`src/rtl/shacc_array_if.sv`:
```
// Beat/result handshake bundle for shacc_array: input beats on i_*, tile results on o_*.
interface shacc_array_if #(
    parameter int N = 8,
    parameter int W = 32,
    parameter int A = 16
);
    logic           i_valid;
    logic           i_ready;
    logic [N*A-1:0] i_data;
    logic           o_valid;
    logic           o_ready;
    logic [N*W-1:0] o_data;
    logic [N-1:0]   o_ovf;

    modport slave  (input  i_valid, i_data, o_ready, output i_ready, o_valid, o_data, o_ovf);
    modport master (output i_valid, i_data, o_ready, input  i_ready, o_valid, o_data, o_ovf);
endinterface

```
`src/rtl/shacc_array.sv`:
```
// Multi-lane bit-plane-serial shifter-accumulator with plane sequencer.
// Define SHACC_ARRAY_SAT_EN for per-step saturation and sticky per-lane overflow flags.
module shacc_lane #(
    parameter int W = 32,
    parameter int A = 16
) (
    input  logic                clk,
    input  logic                rst,
    input  logic                i_clr,
    input  logic                i_en,
    input  logic                i_first,
    input  logic                i_neg,
    input  logic signed [A-1:0] i_in,
    output logic [W-1:0]        o_acc,
    output logic                o_ovf
);
`ifdef SHACC_ARRAY_SAT_EN
    localparam int SW = W + 2;
`else
    localparam int SW = W;
`endif

    logic signed [W-1:0]  r_acc;
    logic signed [SW-1:0] w_in, w_accx, w_sum;
    logic [W-1:0]         w_next;

    assign w_in   = SW'(i_in);
    assign w_accx = SW'(r_acc);

    always_comb begin
        w_sum = w_accx + w_accx + w_in;
        if (i_first) w_sum = i_neg ? -w_in : w_in;
    end

`ifdef SHACC_ARRAY_SAT_EN
    localparam logic signed [SW-1:0] MAXV = SW'({1'b0, {(W-1){1'b1}}});
    localparam logic signed [SW-1:0] MINV = ~MAXV;

    logic w_hi, w_lo, r_ovf;
    assign w_hi   = w_sum > MAXV;
    assign w_lo   = w_sum < MINV;
    assign w_next = w_hi ? MAXV[W-1:0] : (w_lo ? MINV[W-1:0] : w_sum[W-1:0]);

    // Sticky within a tile; the first plane restarts it.
    always_ff @(posedge clk or posedge rst) begin
        if (rst)        r_ovf <= 1'b0;
        else if (i_clr) r_ovf <= 1'b0;
        else if (i_en)  r_ovf <= (w_hi | w_lo) | (r_ovf & ~i_first);
    end
    assign o_ovf = r_ovf;
`else
    assign w_next = w_sum;
    assign o_ovf  = 1'b0;
`endif

    always_ff @(posedge clk or posedge rst) begin
        if (rst)        r_acc <= '0;
        else if (i_clr) r_acc <= '0;
        else if (i_en)  r_acc <= w_next;
    end
    assign o_acc = r_acc;
endmodule

module shacc_array #(
    parameter int N  = 8,
    parameter int W  = 32,
    parameter int A  = 16,
    parameter int PW = 5
) (
    input  logic          clk,
    input  logic          rst,
    input  logic          clr,
    input  logic [PW-1:0] cfg_prec,
    input  logic          cfg_signed,
    shacc_array_if.slave  bus,
    output logic          busy
);
    typedef enum logic {S_ACC, S_HOLD} state_t;

    state_t              r_state, w_state_nx;
    logic [PW-1:0]       r_k, r_prec, w_prec;
    logic                w_accept, w_first, w_last;
    logic [N-1:0][W-1:0] w_acc;
    logic [N-1:0]        w_ovf;

    assign bus.i_ready = (r_state == S_ACC) & ~clr & ~rst;
    assign bus.o_valid = (r_state == S_HOLD);
    assign w_accept    = bus.i_valid & bus.i_ready;
    assign w_first     = (r_k == '0);
    // The first plane uses live config; later planes use the copy latched on it.
    assign w_prec      = w_first ? cfg_prec : r_prec;
    assign w_last      = (w_prec <= PW'(1)) || (r_k == w_prec - PW'(1));
    assign busy        = (r_k != '0);

    always_ff @(posedge clk or posedge rst) begin
        if (rst) r_state <= S_ACC;
        else     r_state <= w_state_nx;
    end

    always_comb begin
        w_state_nx = r_state;
        if (clr)
            w_state_nx = S_ACC;
        else case (r_state)
            S_ACC:  if (w_accept && w_last) w_state_nx = S_HOLD;
            S_HOLD: if (bus.o_ready)        w_state_nx = S_ACC;
            default: w_state_nx = S_ACC;
        endcase
    end

    always_ff @(posedge clk or posedge rst) begin
        if (rst) begin
            r_k    <= '0;
            r_prec <= '0;
        end else if (clr) begin
            r_k    <= '0;
        end else if (w_accept) begin
            if (w_first) r_prec <= cfg_prec;
            r_k <= w_last ? '0 : r_k + PW'(1);
        end
    end

    for (genvar g = 0; g < N; g++) begin : g_lane
        shacc_lane #(.W(W), .A(A)) u_lane (
            .clk    (clk),
            .rst    (rst),
            .i_clr  (clr),
            .i_en   (w_accept),
            .i_first(w_first),
            .i_neg  (cfg_signed),
            .i_in   (bus.i_data[g*A +: A]),
            .o_acc  (w_acc[g]),
            .o_ovf  (w_ovf[g])
        );
    end

    assign bus.o_data = w_acc;
    assign bus.o_ovf  = w_ovf;
endmodule

```
`src/flat_wrapper.sv`:
```
// flat-port wrapper written by rule: the top's interface ports become plain ports
module shacc_array_flat 
#(
    parameter int N  = 8,
    parameter int W  = 32,
    parameter int A  = 16,
    parameter int PW = 5
)
  (clk, rst, clr, cfg_prec, cfg_signed, busy, bus_i_valid, bus_i_data, bus_o_ready, bus_i_ready, bus_o_valid, bus_o_data, bus_o_ovf);
  shacc_array_if #(.N(N), .W(W), .A(A)) bus_i ();
  input  logic clk;
  input  logic rst;
  input  logic clr;
  input  logic [PW-1:0] cfg_prec;
  input  logic cfg_signed;
  output logic busy;
  input wire logic [$bits(bus_i.i_valid)-1:0] bus_i_valid;
  input wire logic [$bits(bus_i.i_data)-1:0] bus_i_data;
  input wire logic [$bits(bus_i.o_ready)-1:0] bus_o_ready;
  output wire logic [$bits(bus_i.i_ready)-1:0] bus_i_ready;
  output wire logic [$bits(bus_i.o_valid)-1:0] bus_o_valid;
  output wire logic [$bits(bus_i.o_data)-1:0] bus_o_data;
  output wire logic [$bits(bus_i.o_ovf)-1:0] bus_o_ovf;
  assign bus_i.i_valid = bus_i_valid;
  assign bus_i.i_data = bus_i_data;
  assign bus_i.o_ready = bus_o_ready;
  assign bus_i_ready = bus_i.i_ready;
  assign bus_o_valid = bus_i.o_valid;
  assign bus_o_data = bus_i.o_data;
  assign bus_o_ovf = bus_i.o_ovf;
  shacc_array #(.N(N), .W(W), .A(A), .PW(PW)) u_core (.clk(clk), .rst(rst), .clr(clr), .cfg_prec(cfg_prec), .cfg_signed(cfg_signed), .bus(bus_i), .busy(busy));
endmodule
```
`config.mk`:
```
export PLATFORM = asap7
export DESIGN_NAME = shacc_array_flat
export DESIGN_NICKNAME = d
export VERILOG_FILES = /design/src/rtl/shacc_array_if.sv /design/src/rtl/shacc_array.sv /design/src/flat_wrapper.sv
export SDC_FILE = /design/constraint.sdc
export NUM_CORES = 1
export LEC_CHECK = 0
export ABC_AREA = 1
export BUFFER_PORTS_ARGS = -buffer_cell BUFx2_ASAP7_75t_R
export CORE_MARGIN = 1
export CORE_UTILIZATION = 44
export CORNER = BC
export DETAILED_ROUTE_END_ITERATION = 8
export MAX_ROUTING_LAYER = M5
export PLACE_DENSITY = 0.66
export SLEW_MARGIN = 20
export SYNTH_ARGS = -nofsm -noshare
export SYNTH_HDL_FRONTEND = slang
export SYNTH_SLANG_ARGS = --single-unit
```
`constraint.sdc`:
```
# times in ps, capacitances in fF
create_clock -name clk -period 770 [get_ports clk]
set_input_delay 38.5 -clock clk [delete_from_list [all_inputs] [get_ports clk]]
set_output_delay 38.5 -clock clk [all_outputs]
set_load 0.5 [all_outputs]
```
==> results of run 1 <==
## routing by layer
layer / GRT usage (%) / wire, µm
M3: 26.6 / 7880
M2: 29.7 / 5970
M7: - / 0
M5: 1.74 / 378
M6: - / 0
M4: 2.34 / 1530
## through the flow
stage	std cells	cell area (µm²)	hold slack, ps	util, %
4_1_cts	6254	637	0.0648	47.9
3_3_place_gp	6132	622	41.8	46.8
3_5_place_dp	6134	623	42.2	46.8
6_report	6260	639	5.43	48.0
5_1_grt	6260	639	0.0167	48.0
2_1_floorplan	5580	600	40.3	-
## cells by family after synthesis
logic type	Yosys count
XOR/XNOR	368
flip-flops	267
buffers and inverters	1151
other	2
AO/OA/AOI/OAI	1792
AND/OR/NAND/NOR	1708
adder cells (fa/ha/maj)	19
## worst reg2reg max path, delay by kind of cell, from the launching register on
kind | cells | stage delay, ps
AO/OA/AOI/OAI | 1 | 100
buffers and inverters | 4 | 131
flip-flops | 1 | 49
AND/OR/NAND/NOR | 3 | 235
## final cells by class
| class | instances | area share [%] |
|---|---|---|
| Tie cell | 275 | 1.88 |
| Multi-Input combinational cell | 3887 | 66.7 |
| Timing Repair Buffer | 507 | 6.16 |
| Clock buffer | 26 | 1.13 |
| Clock inverter | 10 | 0.176 |
| Inverter | 950 | 6.61 |
| Sequential cell | 267 | 15.8 |
| Tap cell | 338 | 1.54 |
## worst max path at each step
stage / slack (ps) / to / depth (start not counted) / startpoint
global placement: 243 / u_core.g_lane[5].u_lane.o_acc[2]$_DFFE_PP0P_ / 7 / clr
CTS: 265 / u_core.bus.o_valid$_DFF_PP0_ / 14 / u_core.r_k[4]$_DFFE_PP0P_
finish: 251 / u_core.g_lane[0].u_lane.o_acc[0]$_DFFE_PP0P_ / 8 / u_core.bus.o_valid$_DFF_PP0_
floorplan: 243 / u_core.bus.o_valid$_DFF_PP0_ / 12 / rst
global route: 217 / u_core.g_lane[2].u_lane.o_acc[19]$_DFFE_PP0P_ / 9 / u_core.bus.o_valid$_DFF_PP0_
detailed placement: 242 / u_core.g_lane[5].u_lane.o_acc[2]$_DFFE_PP0P_ / 7 / clr
## flip-flops by register name, summed over array words and instances, names as in the netlist
name,flops
u_core.bus.o_valid,1
u_core.g_lane.u_lane.o_acc,256
u_core.r_k,5
u_core.r_prec,5
## power groups by stage
stage	Sequential, mW	Clock [mW]	Combinational, mW
2_1_floorplan	0.438	0	1.11
3_3_place_gp	0.446	0	1.28
3_5_place_dp	0.446	0	1.29
4_1_cts	0.438	0.517	1.30
5_1_grt	0.441	0.532	1.36
6_report	0.438	0.507	1.31
## repair_timing
item | CTS | global route
resized for setup | 0 | 0
endpoints found under the hold margin | 104 | 0
hold buffers | 84 | 0
setup buffers | 0 | 0
## cell usage in the layout (no fill, tap or decap), types with 5 or more instances in the layout
cell,count
BUFx2,482
INVx4,7
OAI21x1,642
NAND2x1,743
FAx1,8
DFFASRHQNx1,267
AOI22x1,8
OR2x2,41
AO32x1,53
OA22x2,9
NAND3x1,93
NOR2x1,489
XOR2x2,206
AND2x2,184
INVx1,921
BUFx3,10
NAND3x2,6
AND3x1,51
TIELOx1,8
AO22x1,27
AO21x1,271
OA21x2,172
XNOR2x2,158
OR3x1,9
MAJx2,11
BUFx8,5
BUFx6f,8
NAND2x2,27
OAI22x1,36
OR4x1,8
AOI21x1,570
TIEHIx1,267
INVx2,22
NOR2x2,34
NOR3x1,8
INVx3,5
BUFx16f,23
==> key figures, run 1 <==
Run status
  • Outcome: finished, final reports clean

Power and ir drop
  • Clock power frac: 22.5%
  • P_sw: 1.08 mW
  • VDD IR max: 2.16 mV
  • Lkg Pwr: 379 nW
  • Switching power share of the total: 47.8%
  • Power Density: 3530 nW/µm²
  • Combinational Power Share: 58.0%
  • Pint: roughly 1.2 mW
  • Tot Pwr: 2.25 mW
  • Reg power frac: 19.5%

Clock network
  • CTS tree: done
  • Max Root-Sink Buffers: 3
  • H-Tree Depth: 1
  • Worst skew pair latency: 74 ps
  • Clk sinks: 267
  • Clock root cell: BUFx8
  • Clock transition at path regs: around 17 ps
  • CTS Buf Count: 20

Route
  • Routed WL: 15800 µm
  • Drt initial violations: 637
  • Vias: 46.6k
  • Post-detailed-route wirelength per cell: ~2.5 µm
  • Residual DRC: 0
  • Final ANT Viol Nets: 0
  • DR pass1 iterations: 4
  • Vias per cell: 7.45

Floorplan
  • Die height: about 39 µm
  • Die ar.: between 1000 and 1500 µm²
  • Top Ports: around 400
  • CORE AREA: 1330 µm²
  • Die X: 38.6 µm
  • FP Rows: 135
  • Initial Util: 44.2%

Setup path
  • Worst R2R Start: u_core.bus.o_valid$_DFF_PP0_
  • Cells on worst reg2reg path: 8
  • CP arrival: slightly below 600 ps
  • Critical Path Max Stage Delay: 100 ps
  • Top delay family on crit path: simple AND/OR/NAND/NOR gates
  • CP startpoint kind: register
  • Required time of the critical path: ~840 ps
  • Kind of critical path: reg -> reg
  • Worst Path Buf+Inv: 4
  • Most frequent CP cell: BUFx16f
  • Critical Path Slowest Stage Cell: AND3x1
  • Flop2flop setup slack: about 250 ps
  • Crit path cell chain: AND3x1 -> AND2x4 -> NOR2x2 -> BUFx6f -> BUFx16f -> BUFx16f -> AO32x1 -> BUFx2
  • Critical path fanouts, max: 53
  • Reg2reg end: u_core.g_lane[0].u_lane.o_acc[0]$_DFFE_PP0P_
  • Crit path capture type: register

Flow run
  • Maxcap violations: 0

Synth
  • Main combinational cell family by area after synthesis: compound AO/OA/AOI/OAI gates
  • Area leader, netlist: DFFASRHQNx1
  • Cell variety after synth: 46
  • Compound-gate portion of the synthesized area: between 30% and 40%
  • Post-synthesis xor/xnor area fraction: roughly a tenth
  • Adder-Cell Fraction of Synth Area: less than 1%
  • Simple-gate portion of the synthesized area: between 20 and 30%
  • Top post-synthesis cells by area: DFFASRHQNx1 17%, OAI21x1 13%, AOI21x1 11%
  • Synth warnings: 1
  • Post-synth top area share: 17.2%
  • Yosys reg bits: around 270
  • Synth top cells by count: 923 x INVx1, 743 x NAND2x1, 642 x OAI21x1
  • Sequential cell area fraction in the yosys report: 17.2%
  • Mapped Cells: about 5.3k
  • Post-synth ARST share: 100%
  • Mean Syn Cell Area: 0.111 µm²
  • Most frequent cell after synthesis: INVx1
  • Top_reg_cell synth: DFFASRHQNx1
  • Synthesized cell area: 588 µm²

Placed design
  • Port buffer count: 397
  • Routability cong.: 0.697
  • Pre-CTS setup slack: 242 ps
  • Final HPWL DP: 12500 µm

Timing
  • RSZ-0062 raised after global routing: false
  • Clk_skew: 7.93 ps
  • Worst setup margin: 251 ps
  • Final setup vio count: 0
  • Max_slew headroom: about a fifth
  • Period utilization: 67.4%
  • Max Clk Rate: 1930 MHz
  • Final slew viol count: 0
  • Final hold violation count: 0
  • Setup TNS: 0 ps
  • Worst-margin pin slew: 253 ps
  • Period minus WS final: 519 ps

Layout
  • Synthesis-to-layout area growth: 8.67%
  • Area of the multi-input gates: 426 µm²
  • Fillers: 7355
  • Share of cells above drive strength 1: 24.2%
  • Nets: 6055
  • Sequential Area: 101 µm²
  • Diodes inserted: 0

Min path
  • Hold depth: 4
  • Worst hold endpoint: u_core.g_lane[6].u_lane.o_acc[1]$_DFFE_PP0P_
  • HP Start: bus_i_data[97]
  • Worst hold path type: in -> reg

Global route
  • Vias in the first global route: 42.8k
  • GRT Total Usage: 16.3%
  • GRT overflow: 0
  • First-pass GRT wire length: 23800 µm
  • Largest net degree at the start of global routing: between 100 and 150
No activity file was read; power rests on OpenSTA's default activity.
==> run 2: changes to the inputs <==
ABC_AREA = 0   (was 1)
PLACE_DENSITY = 0.67   (was 0.66)
clock period = 455 ps   (was 770 ps; I/O delays follow)
==> key figures, run 2 <==
Route
  • Routed WL: 12900 µm
  • Vias: roughly 40k
  • Residual DRC: 0
  • Vias per cell: 8.27
  • Post-detailed-route wirelength per cell: about 2.7 µm
  • Final ANT Viol Nets: 0
  • DR pass1 iterations: 5
  • Drt initial violations: 1043

Timing
  • Period minus WS final: 382 ps
  • Final setup vio count: 0
  • Max_slew headroom: between 30 and 40%
  • Setup TNS: 0 ps
  • Worst setup margin: 72.5 ps
  • Final hold violation count: 0
  • Worst-margin pin slew: 196 ps
  • RSZ-0062 raised after global routing: false
  • Final slew viol count: 0
  • Max Clk Rate: 2610 MHz
  • Clk_skew: ~7 ps
  • Period utilization: 84.1%

Placed design
  • Routability cong.: between 0.6 and 0.7
  • Pre-CTS setup slack: around 80 ps
  • Port buffer count: 397
  • Placed cell areas: 502 µm²
  • Final HPWL DP: 9320 µm

Clock network
  • Max Root-Sink Buffers: 3
  • Worst skew pair latency: roughly 72 ps
  • CTS tree: done
  • Clock root cell: BUFx8
  • Clk sinks: 267
  • Clock transition at path regs: approximately 14 ps
  • CTS Buf Count: 19
  • H-Tree Depth: 1
  • Post-cts repair resize count: 0

Run status
  • Outcome: finished, final reports clean

Setup path
  • Cells on worst reg2reg path: 6
  • Critical Path Slowest Stage Cell: AND5x2
  • Crit path cell chain: AND5x2 -> INVx3 -> BUFx3 -> AO22x1 -> XNOR2x2 -> AO32x1
  • Required time of the critical path: between 500 and 600 ps
  • Reg2reg end: u_core.g_lane[7].u_lane.o_acc[15]$_DFFE_PP0P_
  • Critical Path Max Stage Delay: about 80 ps
  • Flop2flop setup slack: 73 ps
  • CP startpoint kind: register
  • Crit path capture type: register
  • Critical path fanouts, max: 49
  • Kind of critical path: reg -> reg
  • CP arrival: 435 ps
  • Worst R2R Start: u_core.r_k[0]$_DFFE_PP0P_

Global route
  • Vias in the first global route: 34.8k
  • Largest net degree at the start of global routing: 96
  • First-pass GRT wire length: 19300 µm
  • GRT Total Usage: 16.0%
  • GRT overflow: 0

Synth
  • Synth top cells by count: 443 x INVx1, 435 x XNOR2x2, 306 x BUFx2
  • Sequential cell area fraction in the yosys report: 21.5%
  • Synth warnings: 1
  • Top post-synthesis cells by area: DFFASRHQNx1 21%, XNOR2x2 15%, AO21x1 5.1%
  • Most frequent cell after synthesis: INVx1
  • Cell variety after synth: 47
  • Mean Syn Cell Area: between 0.1 and 0.15 µm²
  • Synthesized cell area: 472 µm²
  • Post-synth ARST share: 100%
  • Yosys reg bits: 267
  • Mapped Cells: 3816
  • Top_reg_cell synth: DFFASRHQNx1
  • Post-synth top area share: 21.5%
  • Area leader, netlist: DFFASRHQNx1

Layout
  • Final Cell Area: 528 µm²
  • Synthesis-to-layout area growth: 12.0%
  • Share of cells above drive strength 1: 42.9%
  • Most frequent cells in the layout: 652 x BUFx2, 441 x INVx1, 435 x XNOR2x2
  • Most common cell after layout, fill and taps aside: BUFx2
  • Post-Route Utilization: 49.9%
  • Fillers: 5667
  • Sequential Area: a little over 100 µm²
  • Nets: 4632
  • Area of the multi-input gates: approximately 330 µm²
  • Diodes inserted: 0
  • Max FFs per register: 256

Min path
  • Worst hold path type: in -> reg
  • HP Start: bus_i_data[53]
  • Worst hold endpoint: u_core.g_lane[3].u_lane.o_acc[5]$_DFFE_PP0P_
  • Hold depth: 5

Floorplan
  • Initial Util: approximately 45%
  • Die height: 34.7 µm
  • FP Rows: 120
  • Top Ports: approximately 410
  • Die ar.: 1210 µm²
  • Die X: 34.7 µm
  • CORE AREA: 1060 µm²

Power and ir drop
  • Power Density: between 6000 and 7000 nW/µm²
  • VDD IR max: 6.07 mV
  • Lkg Pwr: 329 nW

Flow run
  • Maxcap violations: 0
run 2: changes by cell type in the layout (fill, tap and decap cells not counted), moves of 109 or more:
cell     change
NAND2x1    -579
BUFx2      +170
OR3x1      +169
OA211x2    +118
AND4x1     +109
XNOR2x2    +277
INVx1      -480
NOR2x1     -390
OAI21x1    -534
AOI21x1    -519
run 2: worst max-delay path by stage:
stage               slack (ps)                       from  cells past startpoint                                       endpoint
finish                      73  u_core.r_k[0]$_DFFE_PP0P_                      6  u_core.g_lane[7].u_lane.o_acc[15]$_DFFE_PP0P_
floorplan                   55                        rst                      8  u_core.g_lane[0].u_lane.o_acc[16]$_DFFE_PP0P_
global route                58  u_core.r_k[0]$_DFFE_PP0P_                      7  u_core.g_lane[1].u_lane.o_acc[30]$_DFFE_PP0P_
global placement            88  u_core.r_k[0]$_DFFE_PP0P_                      7  u_core.g_lane[1].u_lane.o_acc[30]$_DFFE_PP0P_
CTS                         73  u_core.r_k[0]$_DFFE_PP0P_                      7  u_core.g_lane[1].u_lane.o_acc[30]$_DFFE_PP0P_
detailed placement          81  u_core.r_k[0]$_DFFE_PP0P_                      7  u_core.g_lane[1].u_lane.o_acc[30]$_DFFE_PP0P_
run 2: cell families (layout without fill, tap and decap cells):
group                      count (synthesis)  in the layout  synth area share (%)
xor gates and xnor gates                 550            550                  18.7
AOI/OAI and AO/OA                       1095           1095                  27.4
buffers and inverters                    758           1166                  9.04
other                                      2            275                0.0185
adders and majority gates                 52             52                  1.57
DFF                                      267            267                  21.5
and+or+nand+nor                         1092           1092                  21.9
run 2: layout make-up:
type                       instances  area share (%)
clock buffer                      23            1.21
clock inverter                    10           0.168
inverter                         444            3.70
multi-input combinational       2789            62.1
sequential                       267            19.2
tap                              301            1.66
tie                              275            2.28
timing repair buffer             689            9.72
run 2: stage by stage:
| step | total power, mW | instances | hold WS, ps |
|---|---|---|---|
| 2_1_floorplan | 2.51 | 4089 | 25.7 |
| 3_3_place_gp | 2.76 | 4511 | 39.0 |
| 3_5_place_dp | 2.77 | 4511 | 40.3 |
| 4_1_cts | 3.62 | 4798 | 0.0715 |
| 5_1_grt | 3.74 | 4798 | 1.87 |
| 6_report | 3.62 | 4798 | 5.32 |
run 2: power breakdown:
part	total [mW]	switching (mW)	leakage (nW)	internal, mW
Sequential	0.834	0.155	27.9	0.679
Clock	0.785	0.378	7.00	0.407
Combinational	2.00	0.881	294	1.12
Total	3.62	1.41	329	2.20
run 2: per-layer routing:
| metal | vias up | GRT usage, % | wire [µm] |
|---|---|---|---|
| M1 | 14530 | - | - |
| M4 | 299 | 2.85 | 1520 |
| M6 | 0 | - | 0 |
| M5 | 0 | 1.95 | 343 |
| M7 | - | - | 0 |
| M3 | 2699 | 25.1 | 6200 |
| M2 | 22139 | 30.0 | 4850 |
run 2: timing repair:
item,in CTS,in global routing
hold endpoints to repair,157,0
setup buffers,0,0
hold buffers,254,0
run 2: worst max-delay path, delay by kind of cell (launching register included):
| kind | cells | cell delay (ps) |
|---|---|---|
| and+or+nand+nor | 1 | 80 |
| xor gates and xnor gates | 1 | 21 |
| buffers and inverters | 2 | 96 |
| AOI/OAI and AO/OA | 2 | 59 |
| DFF | 1 | 62 |
==> run 3: changes to the inputs <==
clock period = 320 ps   (was 455 ps; I/O delays follow)
==> key figures, run 3 (synthesis gave the netlist of run 2 again) <==
Route
  • Drt initial violations: a little over 1k
  • Residual DRC: 0
  • DR pass1 iterations: 6
  • Vias: 40.1k
  • Wl on M2: 4870 µm
  • Vias per cell: 8.13
  • Routed WL: between 10000 and 15000 µm
  • M3 routed WL: around 6200 µm
  • Post-detailed-route wirelength per cell: 2.64 µm
  • Final ANT Viol Nets: 0
  • M4 WL post-DR: 1580 µm

Clock network
  • Clock transition at path regs: 18 ps
  • H-Tree Depth: 1
  • Worst skew pair latency: between 70 and 80 ps
  • Clock root cell: BUFx8
  • CTS Buf Count: 19
  • CTS tree: done
  • Max Root-Sink Buffers: 3
  • Clk sinks: 267

Setup path
  • Flop2flop setup slack: approximately 7.7 ps
  • Worst R2R Start: u_core.g_lane[5].u_lane.o_acc[0]$_DFFE_PP0P_
  • Kind of critical path: reg -> reg
  • Critical path fanouts, max: 4
  • Reg2reg end: u_core.g_lane[5].u_lane.o_acc[11]$_DFFE_PP0P_
  • Cells on worst reg2reg path: 14
  • CP startpoint kind: register
  • Required time of the critical path: approximately 380 ps
  • CP arrival: 373 ps
  • Crit path capture type: register

Flow run
  • Maxcap violations: 0

Min path
  • Worst hold path type: in -> reg
  • Worst hold endpoint: u_core.r_prec[1]$_DFFE_PP0P_
  • Hold depth: 6
  • HP Start: cfg_prec[1]

Placed design
  • Routability cong.: ~0.65
  • Port buffer count: 397
  • Final HPWL DP: roughly 9400 µm

Floorplan
  • Die ar.: 1210 µm²
  • Initial Util: 44.6%
  • CORE AREA: 1060 µm²
  • Die X: 34.7 µm
  • FP Rows: 120
  • Die height: approximately 35 µm
  • Top Ports: between 400 and 500

Timing
  • Final slew viol count: 0
  • Period utilization: 97.6%
  • Final setup vio count: 0
  • Clk_skew: 7.87 ps
  • Setup TNS: 0 ps
  • Final hold violation count: 0
  • Period minus WS final: 312 ps
  • Max_slew headroom: 29.7%
  • Worst-margin pin slew: 225 ps
  • Worst Hold Slack: 4.73 ps
  • Max Clk Rate: 3200 MHz
  • RSZ-0062 raised after global routing: false

Power and ir drop
  • VDD IR max: 9.21 mV
  • Tot Pwr: 5.23 mW
  • Lkg Pwr: 339 nW
  • Power Density: around 9700 nW/µm²

Layout
  • Max FFs per register: 256
  • Share of cells above drive strength 1: 44.5%
  • Most frequent cells in the layout: 742 x BUFx2, 440 x INVx1, 435 x XNOR2x2
  • Area of the multi-input gates: 328 µm²
  • Nets: 4765
  • Fillers: 5728
  • Diodes inserted: 0
  • Most common cell after layout, fill and taps aside: BUFx2
  • Sequential Area: 101 µm²
  • Synthesis-to-layout area growth: 14.5%

Global route
  • GRT Total Usage: ~16%
  • Vias in the first global route: 35.2k
  • Largest net degree at the start of global routing: 100
  • GRT overflow: 0
  • First-pass GRT wire length: approximately 20000 µm

Run status
  • Outcome: finished, final reports clean
## run 3: changes by cell type in the layout (fill, tap and decap cells not counted), moves of 2 or more
cell,delta
INVx4,-2
CKINVDCx6p67,+2
BUFx6f,+11
BUFx2,+90
BUFx3,+32
## run 3: what timing repair did
item,4_1_cts,5_1_grt
hold buffers,343,0
gates resized for setup,0,1
setup buffers,0,1
endpoints found under the setup margin,0,1
hold endpoints to repair,224,0
## run 3: per-layer routing
metal / up-vias / track usage [%] / share of wire, %
M6: 0 / - / 0
M1: 14796 / - / -
M3: 2632 / 25.3 / 48
M7: - / - / 0
M4: 306 / 3.24 / 12
M5: 0 / 1.74 / 2.5
M2: 22371 / 30.4 / 37
## run 3: cell type report
type	count	share of cell area [%]
clock buffer	24	1.20
timing repair buffer	822	11.6
tie	275	2.23
clock inverter	9	0.289
multi-input combinational	2789	60.7
tap	301	1.62
inverter	444	3.62
sequential	267	18.7
## run 3: metrics by stage
step | util [%] | std cells | cell area (µm²) | setup slack, ps
2_1_floorplan | - | 4089 | 484 | 6.63
3_3_place_gp | 47.9 | 4553 | 507 | 23.3
3_5_place_dp | 47.9 | 4553 | 507 | 21.0
4_1_cts | 51.0 | 4929 | 540 | 5.69
5_1_grt | 51.0 | 4931 | 540 | 2.06
6_report | 51.0 | 4931 | 540 | 7.67
## run 3: worst max-delay path, cell delays in order (launching register included)
cell and delay (ps):
DFFASRHQNx1 47, INVx2 10, AND2x2 18, FAx1 19, INVx1 12, MAJx2 23
MAJx2 24, AO21x1 22, AO21x1 23, XNOR2x2 23, AO21x1 16, XNOR2x2 25
BUFx2 14, OAI21x1 8, BUFx2 17
## run 3: worst max path at each step
stage	cells after the start	slack, ps	to	start
after detailed placement	11	21	u_core.g_lane[4].u_lane.o_acc[15]$_DFFE_PP0P_	u_core.g_lane[4].u_lane.o_acc[0]$_DFFE_PP0P_
after floorplan	8	7	u_core.g_lane[0].u_lane.o_acc[16]$_DFFE_PP0P_	rst
after CTS	14	6	u_core.g_lane[5].u_lane.o_acc[11]$_DFFE_PP0P_	u_core.g_lane[5].u_lane.o_acc[0]$_DFFE_PP0P_
after global placement	11	23	u_core.g_lane[4].u_lane.o_acc[15]$_DFFE_PP0P_	u_core.g_lane[4].u_lane.o_acc[0]$_DFFE_PP0P_
final	14	8	u_core.g_lane[5].u_lane.o_acc[11]$_DFFE_PP0P_	u_core.g_lane[5].u_lane.o_acc[0]$_DFFE_PP0P_
after global routing	14	2	u_core.g_lane[5].u_lane.o_acc[11]$_DFFE_PP0P_	u_core.g_lane[5].u_lane.o_acc[0]$_DFFE_PP0P_
## run 3: report_power, final
part / switching, mW / internal [mW]
clock: 0.541 / 0.593
combinational: 1.28 / 1.64
sequential: 0.214 / 0.964
